**config.mk**
```make
export PLATFORM = ihp-sg13g2
export DESIGN_NAME = sram_port_flat
export DESIGN_NICKNAME = d
export VERILOG_FILES = /design/src/rtl/sbc_pkg.sv /design/src/rtl/sram_port_if.sv /design/src/rtl/sram_port_timer.sv /design/src/rtl/sram_port.sv /design/src/flat_wrapper.sv
export SDC_FILE = /design/constraint.sdc
export NUM_CORES = 1
export LEC_CHECK = 0
export BUFFER_PORTS_ARGS = -buffer_cell sg13g2_buf_4
export CORE_ASPECT_RATIO = 0.5
export CORE_MARGIN = 24
export CORE_UTILIZATION = 37
export DETAILED_ROUTE_END_ITERATION = 10
export HOLD_SLACK_MARGIN = 0.03
export PLACE_DENSITY = 0.6
export SLEW_MARGIN = 20
export SYNTH_ARGS = -nofsm -noshare
export SYNTH_HDL_FRONTEND = slang
export SYNTH_SLANG_ARGS = --single-unit
```
**constraint.sdc**
```tcl
create_clock -name clk -period 1.14 [get_ports clk]
set_clock_uncertainty 0.1 [all_clocks]
set_input_delay 0.057 -clock clk [delete_from_list [all_inputs] [get_ports clk]]
set_output_delay 0.057 -clock clk [all_outputs]
set_load 0.005 [all_outputs]
```
**src/rtl/sbc_pkg.sv**
```systemverilog
// Shared definitions for the SRAM port: FSM state encoding and default
// access-strobe width.
package sbc_pkg;

  // Default SRAM strobe width in clk cycles (legal range 1..15).
  localparam int SRAM_WAIT_CYCLES_DEFAULT = 2;

  typedef enum logic [2:0] {
    IDLE    = 3'd0,
    W_SETUP = 3'd1,
    W_PULSE = 3'd2,
    W_HOLD  = 3'd3,
    R_SETUP = 3'd4,
    R_WAIT  = 3'd5,
    R_DONE  = 3'd6
  } sram_state_e;

  // Busy covers every state that drives an access.
  // R_DONE only presents the result, so it is not busy.
  function automatic logic state_is_busy(sram_state_e s);
    return !((s == IDLE) || (s == R_DONE));
  endfunction

endpackage

```
**src/rtl/sram_port_if.sv**
```systemverilog
// Client-side bus of the SRAM port.
//
// Handshake semantics:
// - A command is taken only when the port is idle with sram_req=1 and a
//   0->1 edge is seen on sram_write or sram_read.
// - Write wins when both edges arrive together.
// - While sram_busy=1, command edges are dropped, not queued.
// - A read result is offered with sram_valid=1 and held stable until the
//   client lowers sram_read.
// - sram_valid falls the cycle after sram_read is seen low.
interface sram_port_if;
  logic        sram_req;
  logic        sram_read;
  logic        sram_write;
  logic [15:0] sram_addr;
  logic [7:0]  sram_wdata;
  logic        sram_busy;
  logic        sram_valid;
  logic [7:0]  sram_rdata;

  modport master (
    output sram_req, sram_read, sram_write, sram_addr, sram_wdata,
    input  sram_busy, sram_valid, sram_rdata
  );

  modport slave (
    input  sram_req, sram_read, sram_write, sram_addr, sram_wdata,
    output sram_busy, sram_valid, sram_rdata
  );
endinterface

```
**src/rtl/sram_port_timer.sv**
```systemverilog
// Strobe-width counter.
// It loads the cycle count during a setup state, then counts down while the
// strobe is active. done_o flags the last strobe cycle.
module sram_port_timer (
  input  logic       clk,
  input  logic       rst,
  input  logic       load_i,
  input  logic [3:0] load_val_i,
  input  logic       dec_i,
  output logic       done_o
);
  logic [3:0] cnt_q, cnt_d;

  // Load has priority over decrement; the counter parks at zero.
  always_comb begin
    cnt_d = cnt_q;
    if (load_i)
      cnt_d = load_val_i;
    else if (dec_i && (cnt_q != 4'd0))
      cnt_d = cnt_q - 4'd1;
  end

  // Counter register.
  always_ff @(posedge clk) begin
    if (rst) cnt_q <= 4'd0;
    else     cnt_q <= cnt_d;
  end

  assign done_o = (cnt_q == 4'd0);
endmodule

```
**src/rtl/sram_port.sv**
```systemverilog
// Asynchronous SRAM access port.
// It turns client read/write command edges into timed ce/oe/we strobe
// sequences and arbitrates the SRAM pins with the i8080 through ram_bus_en.
module sram_port
  import sbc_pkg::*;
#(
  parameter int WAIT_CYCLES = SRAM_WAIT_CYCLES_DEFAULT
) (
  input  logic        clk,
  input  logic        rst,
  sram_port_if.slave  bus,
  output logic [15:0] ram_a,
  output logic [7:0]  ram_dq_o,
  output logic        ram_dq_oe,
  input  logic [7:0]  ram_dq_i,
  output logic        ram_ce_n,
  output logic        ram_oe_n,
  output logic        ram_we_n,
  output logic        ram_bus_en,
  output sram_state_e dbg_state_o
);
  localparam logic [3:0] STROBE_LOAD = 4'(WAIT_CYCLES - 1);

  sram_state_e state_q, state_d;
  logic        wr_prev_q, rd_prev_q;
  logic        wr_edge, rd_edge;
  logic [15:0] addr_q, addr_d;
  logic [7:0]  wdata_q, wdata_d;
  logic [7:0]  rdata_q, rdata_d;
  logic        bus_en_q, bus_en_d;
  logic        t_load, t_dec, t_done;
  logic        ce_n, oe_n, we_n, dq_oe;

  assign wr_edge = bus.sram_write & ~wr_prev_q;
  assign rd_edge = bus.sram_read & ~rd_prev_q;

  // The setup state loads the strobe width.
  // The strobe state counts it down.
  assign t_load = (state_q == W_SETUP) || (state_q == R_SETUP);
  assign t_dec  = (state_q == W_PULSE) || (state_q == R_WAIT);

  sram_port_timer u_timer (
    .clk        (clk),
    .rst        (rst),
    .load_i     (t_load),
    .load_val_i (STROBE_LOAD),
    .dec_i      (t_dec),
    .done_o     (t_done)
  );

  // Next-state logic, including latching of the access and its result.
  always_comb begin
    state_d = state_q;
    addr_d  = addr_q;
    wdata_d = wdata_q;
    rdata_d = rdata_q;
    case (state_q)
      IDLE: begin
        if (bus.sram_req && wr_edge) begin
          state_d = W_SETUP;
          addr_d  = bus.sram_addr;
          wdata_d = bus.sram_wdata;
        end else if (bus.sram_req && rd_edge) begin
          state_d = R_SETUP;
          addr_d  = bus.sram_addr;
        end
      end
      W_SETUP: state_d = W_PULSE;
      W_PULSE: if (t_done) state_d = W_HOLD;
      W_HOLD:  state_d = IDLE;
      R_SETUP: state_d = R_WAIT;
      R_WAIT: begin
        if (t_done) begin
          rdata_d = ram_dq_i;
          state_d = R_DONE;
        end
      end
      R_DONE:  if (!bus.sram_read) state_d = IDLE;
      default: state_d = IDLE;
    endcase
  end

  // The pins stay owned while the client asks or an access is still running.
  assign bus_en_d = bus.sram_req | (state_q != IDLE);

  // State, edge-flag, latch and bus-ownership registers.
  always_ff @(posedge clk) begin
    if (rst) begin
      state_q   <= IDLE;
      wr_prev_q <= 1'b0;
      rd_prev_q <= 1'b0;
      addr_q    <= 16'h0000;
      wdata_q   <= 8'h00;
      rdata_q   <= 8'h00;
      bus_en_q  <= 1'b0;
    end else begin
      state_q   <= state_d;
      wr_prev_q <= bus.sram_write;
      rd_prev_q <= bus.sram_read;
      addr_q    <= addr_d;
      wdata_q   <= wdata_d;
      rdata_q   <= rdata_d;
      bus_en_q  <= bus_en_d;
    end
  end

  // Strobe decode per state.
  // we_n and oe_n are never active in the same state.
  always_comb begin
    ce_n  = 1'b1;
    oe_n  = 1'b1;
    we_n  = 1'b1;
    dq_oe = 1'b0;
    case (state_q)
      W_SETUP, W_HOLD: begin
        ce_n  = 1'b0;
        dq_oe = 1'b1;
      end
      W_PULSE: begin
        ce_n  = 1'b0;
        dq_oe = 1'b1;
        we_n  = 1'b0;
      end
      R_SETUP, R_WAIT: begin
        ce_n = 1'b0;
        oe_n = 1'b0;
      end
      default: ;
    endcase
  end

  // Releasing the bus forces every pin to its idle level.
  assign ram_bus_en = bus_en_q;
  assign ram_ce_n   = bus_en_q ? ce_n : 1'b1;
  assign ram_oe_n   = bus_en_q ? oe_n : 1'b1;
  assign ram_we_n   = bus_en_q ? we_n : 1'b1;
  assign ram_dq_oe  = bus_en_q & dq_oe;
  assign ram_a      = bus_en_q ? addr_q : 16'h0000;
  assign ram_dq_o   = bus_en_q ? wdata_q : 8'h00;

  assign bus.sram_busy  = state_is_busy(state_q);
  assign bus.sram_valid = (state_q == R_DONE);
  assign bus.sram_rdata = rdata_q;
  assign dbg_state_o    = state_q;
endmodule

```
**src/flat_wrapper.sv**
```systemverilog
// flat-port wrapper written by rule: the top's interface ports become plain ports
module sram_port_flat import sbc_pkg::*;
#(
  parameter int WAIT_CYCLES = SRAM_WAIT_CYCLES_DEFAULT
)
  (clk, rst, ram_a, ram_dq_o, ram_dq_oe, ram_dq_i, ram_ce_n, ram_oe_n, ram_we_n, ram_bus_en, dbg_state_o, bus_sram_req, bus_sram_read, bus_sram_write, bus_sram_addr, bus_sram_wdata, bus_sram_busy, bus_sram_valid, bus_sram_rdata);
  sram_port_if bus_i ();
  input  logic clk;
  input  logic rst;
  output logic [15:0] ram_a;
  output logic [7:0] ram_dq_o;
  output logic ram_dq_oe;
  input  logic [7:0] ram_dq_i;
  output logic ram_ce_n;
  output logic ram_oe_n;
  output logic ram_we_n;
  output logic ram_bus_en;
  output sram_state_e dbg_state_o;
  input wire logic [$bits(bus_i.sram_req)-1:0] bus_sram_req;
  input wire logic [$bits(bus_i.sram_read)-1:0] bus_sram_read;
  input wire logic [$bits(bus_i.sram_write)-1:0] bus_sram_write;
  input wire logic [$bits(bus_i.sram_addr)-1:0] bus_sram_addr;
  input wire logic [$bits(bus_i.sram_wdata)-1:0] bus_sram_wdata;
  output wire logic [$bits(bus_i.sram_busy)-1:0] bus_sram_busy;
  output wire logic [$bits(bus_i.sram_valid)-1:0] bus_sram_valid;
  output wire logic [$bits(bus_i.sram_rdata)-1:0] bus_sram_rdata;
  assign bus_i.sram_req = bus_sram_req;
  assign bus_i.sram_read = bus_sram_read;
  assign bus_i.sram_write = bus_sram_write;
  assign bus_i.sram_addr = bus_sram_addr;
  assign bus_i.sram_wdata = bus_sram_wdata;
  assign bus_sram_busy = bus_i.sram_busy;
  assign bus_sram_valid = bus_i.sram_valid;
  assign bus_sram_rdata = bus_i.sram_rdata;
  sram_port #(.WAIT_CYCLES(WAIT_CYCLES)) u_core (.clk(clk), .rst(rst), .bus(bus_i), .ram_a(ram_a), .ram_dq_o(ram_dq_o), .ram_dq_oe(ram_dq_oe), .ram_dq_i(ram_dq_i), .ram_ce_n(ram_ce_n), .ram_oe_n(ram_oe_n), .ram_we_n(ram_we_n), .ram_bus_en(ram_bus_en), .dbg_state_o(dbg_state_o));
endmodule
```
==> impl_metrics.toml, run 1 <==
[synthesis]
synthTopCellsByArea = "dfrbpq_1 50%, nand2_1 7.6%, a21oi_2 6.4%, a21oi_1 5.8%, and2_1 5.8%"
netlist.top_cell.by_area = "dfrbpq_1"
ys_ff_latch = 42
ys_types = 31
yosysWarnings = 1
synth_top_area_share = 0.502
synth_area_per_cell_um2 = 16.9
synth-seq-area-share = 0.502
syn_inst = 243
synth_area_um2 = 4100

[clock_network]
clk_latency_ps = 170
ctsHtreeMaxLevel = 3
numCtsBuffers = 9
clock-root-buffer = "buf_8"
cts_tree = "built"
clkSlewWorstSetupHoldPaths_ps = 30
cts.sinks = 42
cts_buffer_depth = 2

[floorplanning]
io_pins = 79
die_h_um = 122
die_area_um2 = 24100
num_rows = 19
core_area_um2 = 10700
start_util = 0.384
tap_cells = 0
die_x_um = 197

[sta]
period_share = 0.960
min_period_ps = 1090
finalHoldViolations = 0
worst_pin_slew_ps = 234
setup_viol = 0
rsz0062_at_grt = "yes"
max_freq_mhz = 914
hold-worst-slack_ps = 54.1
tns_ps = 0
drv_slew = 0
slew_headroom = 0.906
drv_fanout = 0

[power]
p_total_mw = 4.46
vdd_ir_drop_max_mv = 24.4
leakagePower_nw = 313
power_density_nw_per_um2 = 681

[layout]
nets = 476
fin_area_um2 = 6560
syn2layout_area_growth_pct = 60.0
n_antenna_cell = 0
nFillCells = 564
fin_cells = 443
drive_gt1_frac = 0.341

[drt]
ant_nets = 0
wl_metal2_um = 5520
vias = 2086
routed_wl_um = 9210
wl_metal4_um = 71
wl_metal3_um = 3610
drt_iter0_drc = 72
drc = 0
drt_first_pass_iters = 4
wl_per_cell_um = 20.8
vias_per_cell = 4.71

[setup_path]
path_max_fanout = 4
end_kind = "flop"
reg2reg_from = "u_core.dbg_state_o[1]"
worstPathRequired_ps = 1090
reg2reg_to = "u_core.addr_q[3]"
r2r_slack_ps = 60
critical_path_class = "primary input to flop"
startpoint_type = "primary input"
worstRegToRegCells = 5
crit_arrival_ps = 1040

[grt]
grt_overflow = 0
grt_pass1_wl_um = 14300
antenna_found_initial = 0
grt_max_degree = 9
grt_pass1_vias = 2268
grt_use_total = 0.0515

[run]
drv_cap = 0

[hold_path]
holdPathEnd = "u_core.dbg_state_o[1]"
whs_path_depth = 3
hp-start = "bus_sram_read"
holdCritPathClass = "primary input to flop"

[place]
dpl.hpwl_um = 7160
io_buffer_count = 78
place_area_um2 = 5600
gp_congestion = 0.526
placedCellCount = 383

[outcome]
status = "finished, final reports clean"
state kept, by name (all words and copies together), names as in the netlist:
name,count
u_core.addr_q,16
u_core.bus.sram_rdata,8
u_core.dbg_state_o,3
u_core.ram_bus_en,1
u_core.rd_prev_q,1
u_core.u_timer.cnt_q,4
u_core.wdata_q,8
u_core.wr_prev_q,1
critical path, cell delays in order:
cell and delay, ps:
dlygate4sd3_1 370, buf_4 90, o21ai_1 70, nand2b_2 160, buf_1 80, buf_2 80
nand2_1 60, a21oi_2 70
kinds of logic after synthesis:
family / synth area share
AOI/OAI and AO/OA: 0.145
xor gates and xnor gates: 0.00354
buffers and inverters: 0.0664
DFF: 0.502
muxes: 0.00885
other: 0.00177
and+or+nand+nor: 0.272
metal layers:
layer   up-vias  global-route usage  part of all wire
Metal2      894               0.138              0.60
Metal3       14              0.0750              0.39
Metal1     1178                   -                 -
Metal5        -                   0                 0
Metal4        0                   0            0.0077
cells in the mapped netlist:
cell and n:
mux2_1 2, nor2b_1 7, inv_1 3, a221oi_1 2, buf_4 5, a21oi_2 18, xnor2_1 1, nor2_1 9
o21ai_1 5, buf_2 3, and2_1 26, nand2_1 43, tiehi 1, buf_8 3, a21o_1 1, nor3_1 2
nand2_2 18, or3_2 1, a22oi_1 1, inv_4 1, nand2b_1 8, nand2b_2 1, and3_1 1, buf_1 4
nand3_1 2, nor3_2 2, nor2b_2 3, dfrbpq_1 42, a21oi_1 26, buf_16 1, nor4_2 1
repair_timing:
| item | CTS | global route |
|---|---|---|
| endpoints found under the hold margin | 39 | 0 |
| pin swaps | 0 | 4 |
| endpoints found under the setup margin | 6 | 32 |
| setup buffers | 2 | 7 |
| resized for setup | 1 | 14 |
| hold buffers | 36 | 0 |
worst max-delay path by stage:
stage | to | startpoint
5_1_grt | u_core.dbg_state_o[2] | u_core.dbg_state_o[1]
3_5_place_dp | u_core.u_timer.cnt_q[2] | u_core.dbg_state_o[2]
6_report | u_core.addr_q[11] | bus_sram_req
3_3_place_gp | u_core.addr_q[12] | u_core.dbg_state_o[1]
2_1_floorplan | u_core.u_timer.cnt_q[2] | u_core.dbg_state_o[2]
4_1_cts | u_core.addr_q[15] | u_core.dbg_state_o[1]
final cells by class:
cell class              instances  area (um^2)  share of cell area
multi-input cells             180         1770               0.270
flip-flops and latches         42         2060               0.315
repair buffers                160         2150               0.327
inverters                       4         27.2             0.00415
tie cells                      42          305              0.0465
clock inverters                 6         32.7             0.00498
clock buffers                   9          212              0.0324
power by group:
part / total [mW] / internal (mW) / switching (mW)
logic: 1.17 / 0.649 / 0.526
registers: 2.30 / 2.22 / 0.0802
clock network: 0.993 / 0.596 / 0.397
placed cells by master, fill, tap and decap left out, types with 13 or more instances in the layout:
cell type,count
a21oi_1,26
a21oi_2,18
and2_1,26
buf_1,33
buf_4,80
buf_8,13
dfrbpq_1,39
dlygate4sd3_1,36
nand2_1,40
nand2_2,21
tiehi,42
stage by stage:
stage / worst slack, ps / util
floorplan: 18.5 / -
global placement: 32.3 / 0.524
detailed placement: -7.21 / 0.524
CTS: 8.43 / 0.604
global route: -12.8 / 0.614
finish: 45.5 / 0.614
No activity file was read; power rests on OpenSTA's default activity.
==> run 2: changes to the inputs <==
--- a/config.mk
+++ b/config.mk
@@ -11,7 +11,8 @@
 export CORE_UTILIZATION = 37
 export DETAILED_ROUTE_END_ITERATION = 10
 export HOLD_SLACK_MARGIN = 0.03
-export PLACE_DENSITY = 0.6
+export PLACE_DENSITY_LB_ADDON = 0.05
+export REMOVE_ABC_BUFFERS = 1
 export SLEW_MARGIN = 20
 export SYNTH_ARGS = -nofsm -noshare
 export SYNTH_HDL_FRONTEND = slang
==> constraint.sdc (replaced) <==
create_clock -name clk -period 0.94 [get_ports clk]
set_clock_uncertainty 0.1 [all_clocks]
set_input_delay 0.047 -clock clk [delete_from_list [all_inputs] [get_ports clk]]
set_output_delay 0.047 -clock clk [all_outputs]
set_load 0.005 [all_outputs]
==> impl_metrics.toml, run 2 (same netlist as run 1, synthesis figures left out) <==
[outcome]
status = "finished with violations"
violations = "setup timing"

[sta]
max_freq_mhz = 944
drv_slew = 0
drv_fanout = 0
min_period_ps = 1060
finalHoldViolations = 0
period_share = 1.13
rsz0062_at_grt = "yes"
slew_headroom = 0.922
worst_pin_slew_ps = 195
setup_viol = 42
hold-worst-slack_ps = 114
setup_slack_ps = -119

[floorplanning]
start_util = 0.384
io_pins = 79
die_area_um2 = 24100
die_x_um = 197
tap_cells = 0
core_area_um2 = 10700
num_rows = 19
die_h_um = 122

[power]
leakagePower_nw = 286
power_density_nw_per_um2 = 822
power_switching_mw = 1.39
clkPwrFrac = 0.204
comb_power_share = 0.324
p_int_mw = 4.50
vdd_ir_drop_max_mv = 8.58
seq_power_share = 0.472
swShare = 0.235
p_total_mw = 5.89

[layout]
top_register = "u_core.addr_q"
nets = 511
drive_gt1_frac = 0.435
mostFrequentLayoutCells = "81 x buf_4, 50 x buf_1, 42 x tiehi, 37 x dfrbpq_1, 36 x dlygate4sd3_1"
n_antenna_cell = 0
fin_area_um2 = 7170
largest_reg_flops = 16
syn2layout_area_growth_pct = 74.9
final_common_cell = "buf_4"
fin_cells = 478

[grt]
grt_pass1_wl_um = 15300
antenna_found_initial = 0
grt_overflow = 0
grt_max_degree = 9
grt_pass1_vias = 2458
grt_use_total = 0.0544

[drt]
drt_iter0_drc = 63
drt_first_pass_iters = 4
vias = 2233
wl_metal3_um = 4150
routed_wl_um = 9800
wl_metal4_um = 100
vias_per_cell = 4.67
ant_nets = 0
wl_per_cell_um = 20.5
drc = 0
wl_metal2_um = 5550

[setup_path]
startpoint_type = "flop"
crit_arrival_ps = 1020
critical_path_class = "flop to flop"
end_kind = "flop"
worstPathRequired_ps = 900
reg2reg_from = "u_core.dbg_state_o[2]"
path_max_fanout = 5
r2r_slack_ps = -120
reg2reg_to = "u_core.u_timer.cnt_q[1]"
worstRegToRegCells = 5

[place]
placedCellCount = 406
place_area_um2 = 5850
gp_congestion = 0.514
io_buffer_count = 78
dpl.hpwl_um = 7390

[run]
drv_cap = 0

[clock_network]
cts_tree = "built"
cts.sinks = 42
ctsHtreeMaxLevel = 3
clock-root-buffer = "buf_8"
clk_latency_ps = 170
numCtsBuffers = 9
cts_buffer_depth = 2
clkSlewWorstSetupHoldPaths_ps = 30

[hold_path]
holdCritPathClass = "primary input to flop"
whs_path_depth = 6
hp-start = "bus_sram_req"
holdPathEnd = "u_core.wdata_q[0]"
==> run 2: cell types whose count changed in the layout (fill, tap and decap cells not counted), sizes merged <==
cell,before,now
buf,133,168
==> run 2: repair_timing <==
item | CTS | global route
endpoints found under the hold margin | 36 | 0
setup endpoints to repair | 65 | 51
setup buffers | 12 | 10
gates resized for setup | 34 | 35
hold buffers | 36 | 0
pin swaps | 34 | 18
==> run 2: worst max-delay path, stage by stage, from the launching register on <==
cell and delay, ps:
dfrbpq_2 210, nor2b_2 150, a22oi_1 130, nor2_2 90, mux2_1 180, and2_1 80
==> run 2: stage by stage <==
stage          utilization  setup slack, ps  setup TNS [ps]
6_report             0.671             -119           -3040
4_1_cts              0.647             -101           -3260
3_3_place_gp         0.547             -111           -3500
5_1_grt              0.671             -188           -6240
3_5_place_dp         0.547             -150           -4620
2_1_floorplan            -             -246           -7380
==> run 2: worst max-delay path by stage <==
| stage | slack [ps] | end | startpoint |
|---|---|---|---|
| 2_1_floorplan | -250 | u_core.addr_q[0] | u_core.dbg_state_o[1] |
| 3_3_place_gp | -110 | u_core.wdata_q[5] | u_core.dbg_state_o[2] |
| 3_5_place_dp | -150 | u_core.wdata_q[4] | u_core.dbg_state_o[2] |
| 4_1_cts | -100 | u_core.addr_q[15] | u_core.rd_prev_q |
| 5_1_grt | -190 | u_core.dbg_state_o[2] | u_core.dbg_state_o[1] |
| 6_report | -120 | u_core.u_timer.cnt_q[1] | u_core.dbg_state_o[2] |
==> run 2: final cells by class <==
type,instances,area (um^2)
tie,42,305
clock buffer,9,212
clock inverter,6,32.7
fill,531,3520
inverter,4,29.0
sequential,42,2070
multi-input combinational,180,1940
timing repair buffer,195,2580
==> run 2: power groups by stage <==
stage | Combinational (mW) | Sequential, mW | Clock [mW]
6_report | 1.91 | 2.78 | 1.20
5_1_grt | 2.08 | 2.80 | 1.32
4_1_cts | 1.69 | 2.78 | 1.24
3_5_place_dp | 1.40 | 2.80 | 0
3_3_place_gp | 1.38 | 2.79 | 0
2_1_floorplan | 0.557 | 2.83 | 0
==> run 2: metal layers <==
layer | GRT usage | share of wire | up-vias
Metal3 | 0.0870 | 0.42 | 20
Metal4 | 0 | 0.010 | 0
Metal1 | - | - | 1255
Metal2 | 0.136 | 0.57 | 958
Metal5 | 0 | 0 | -
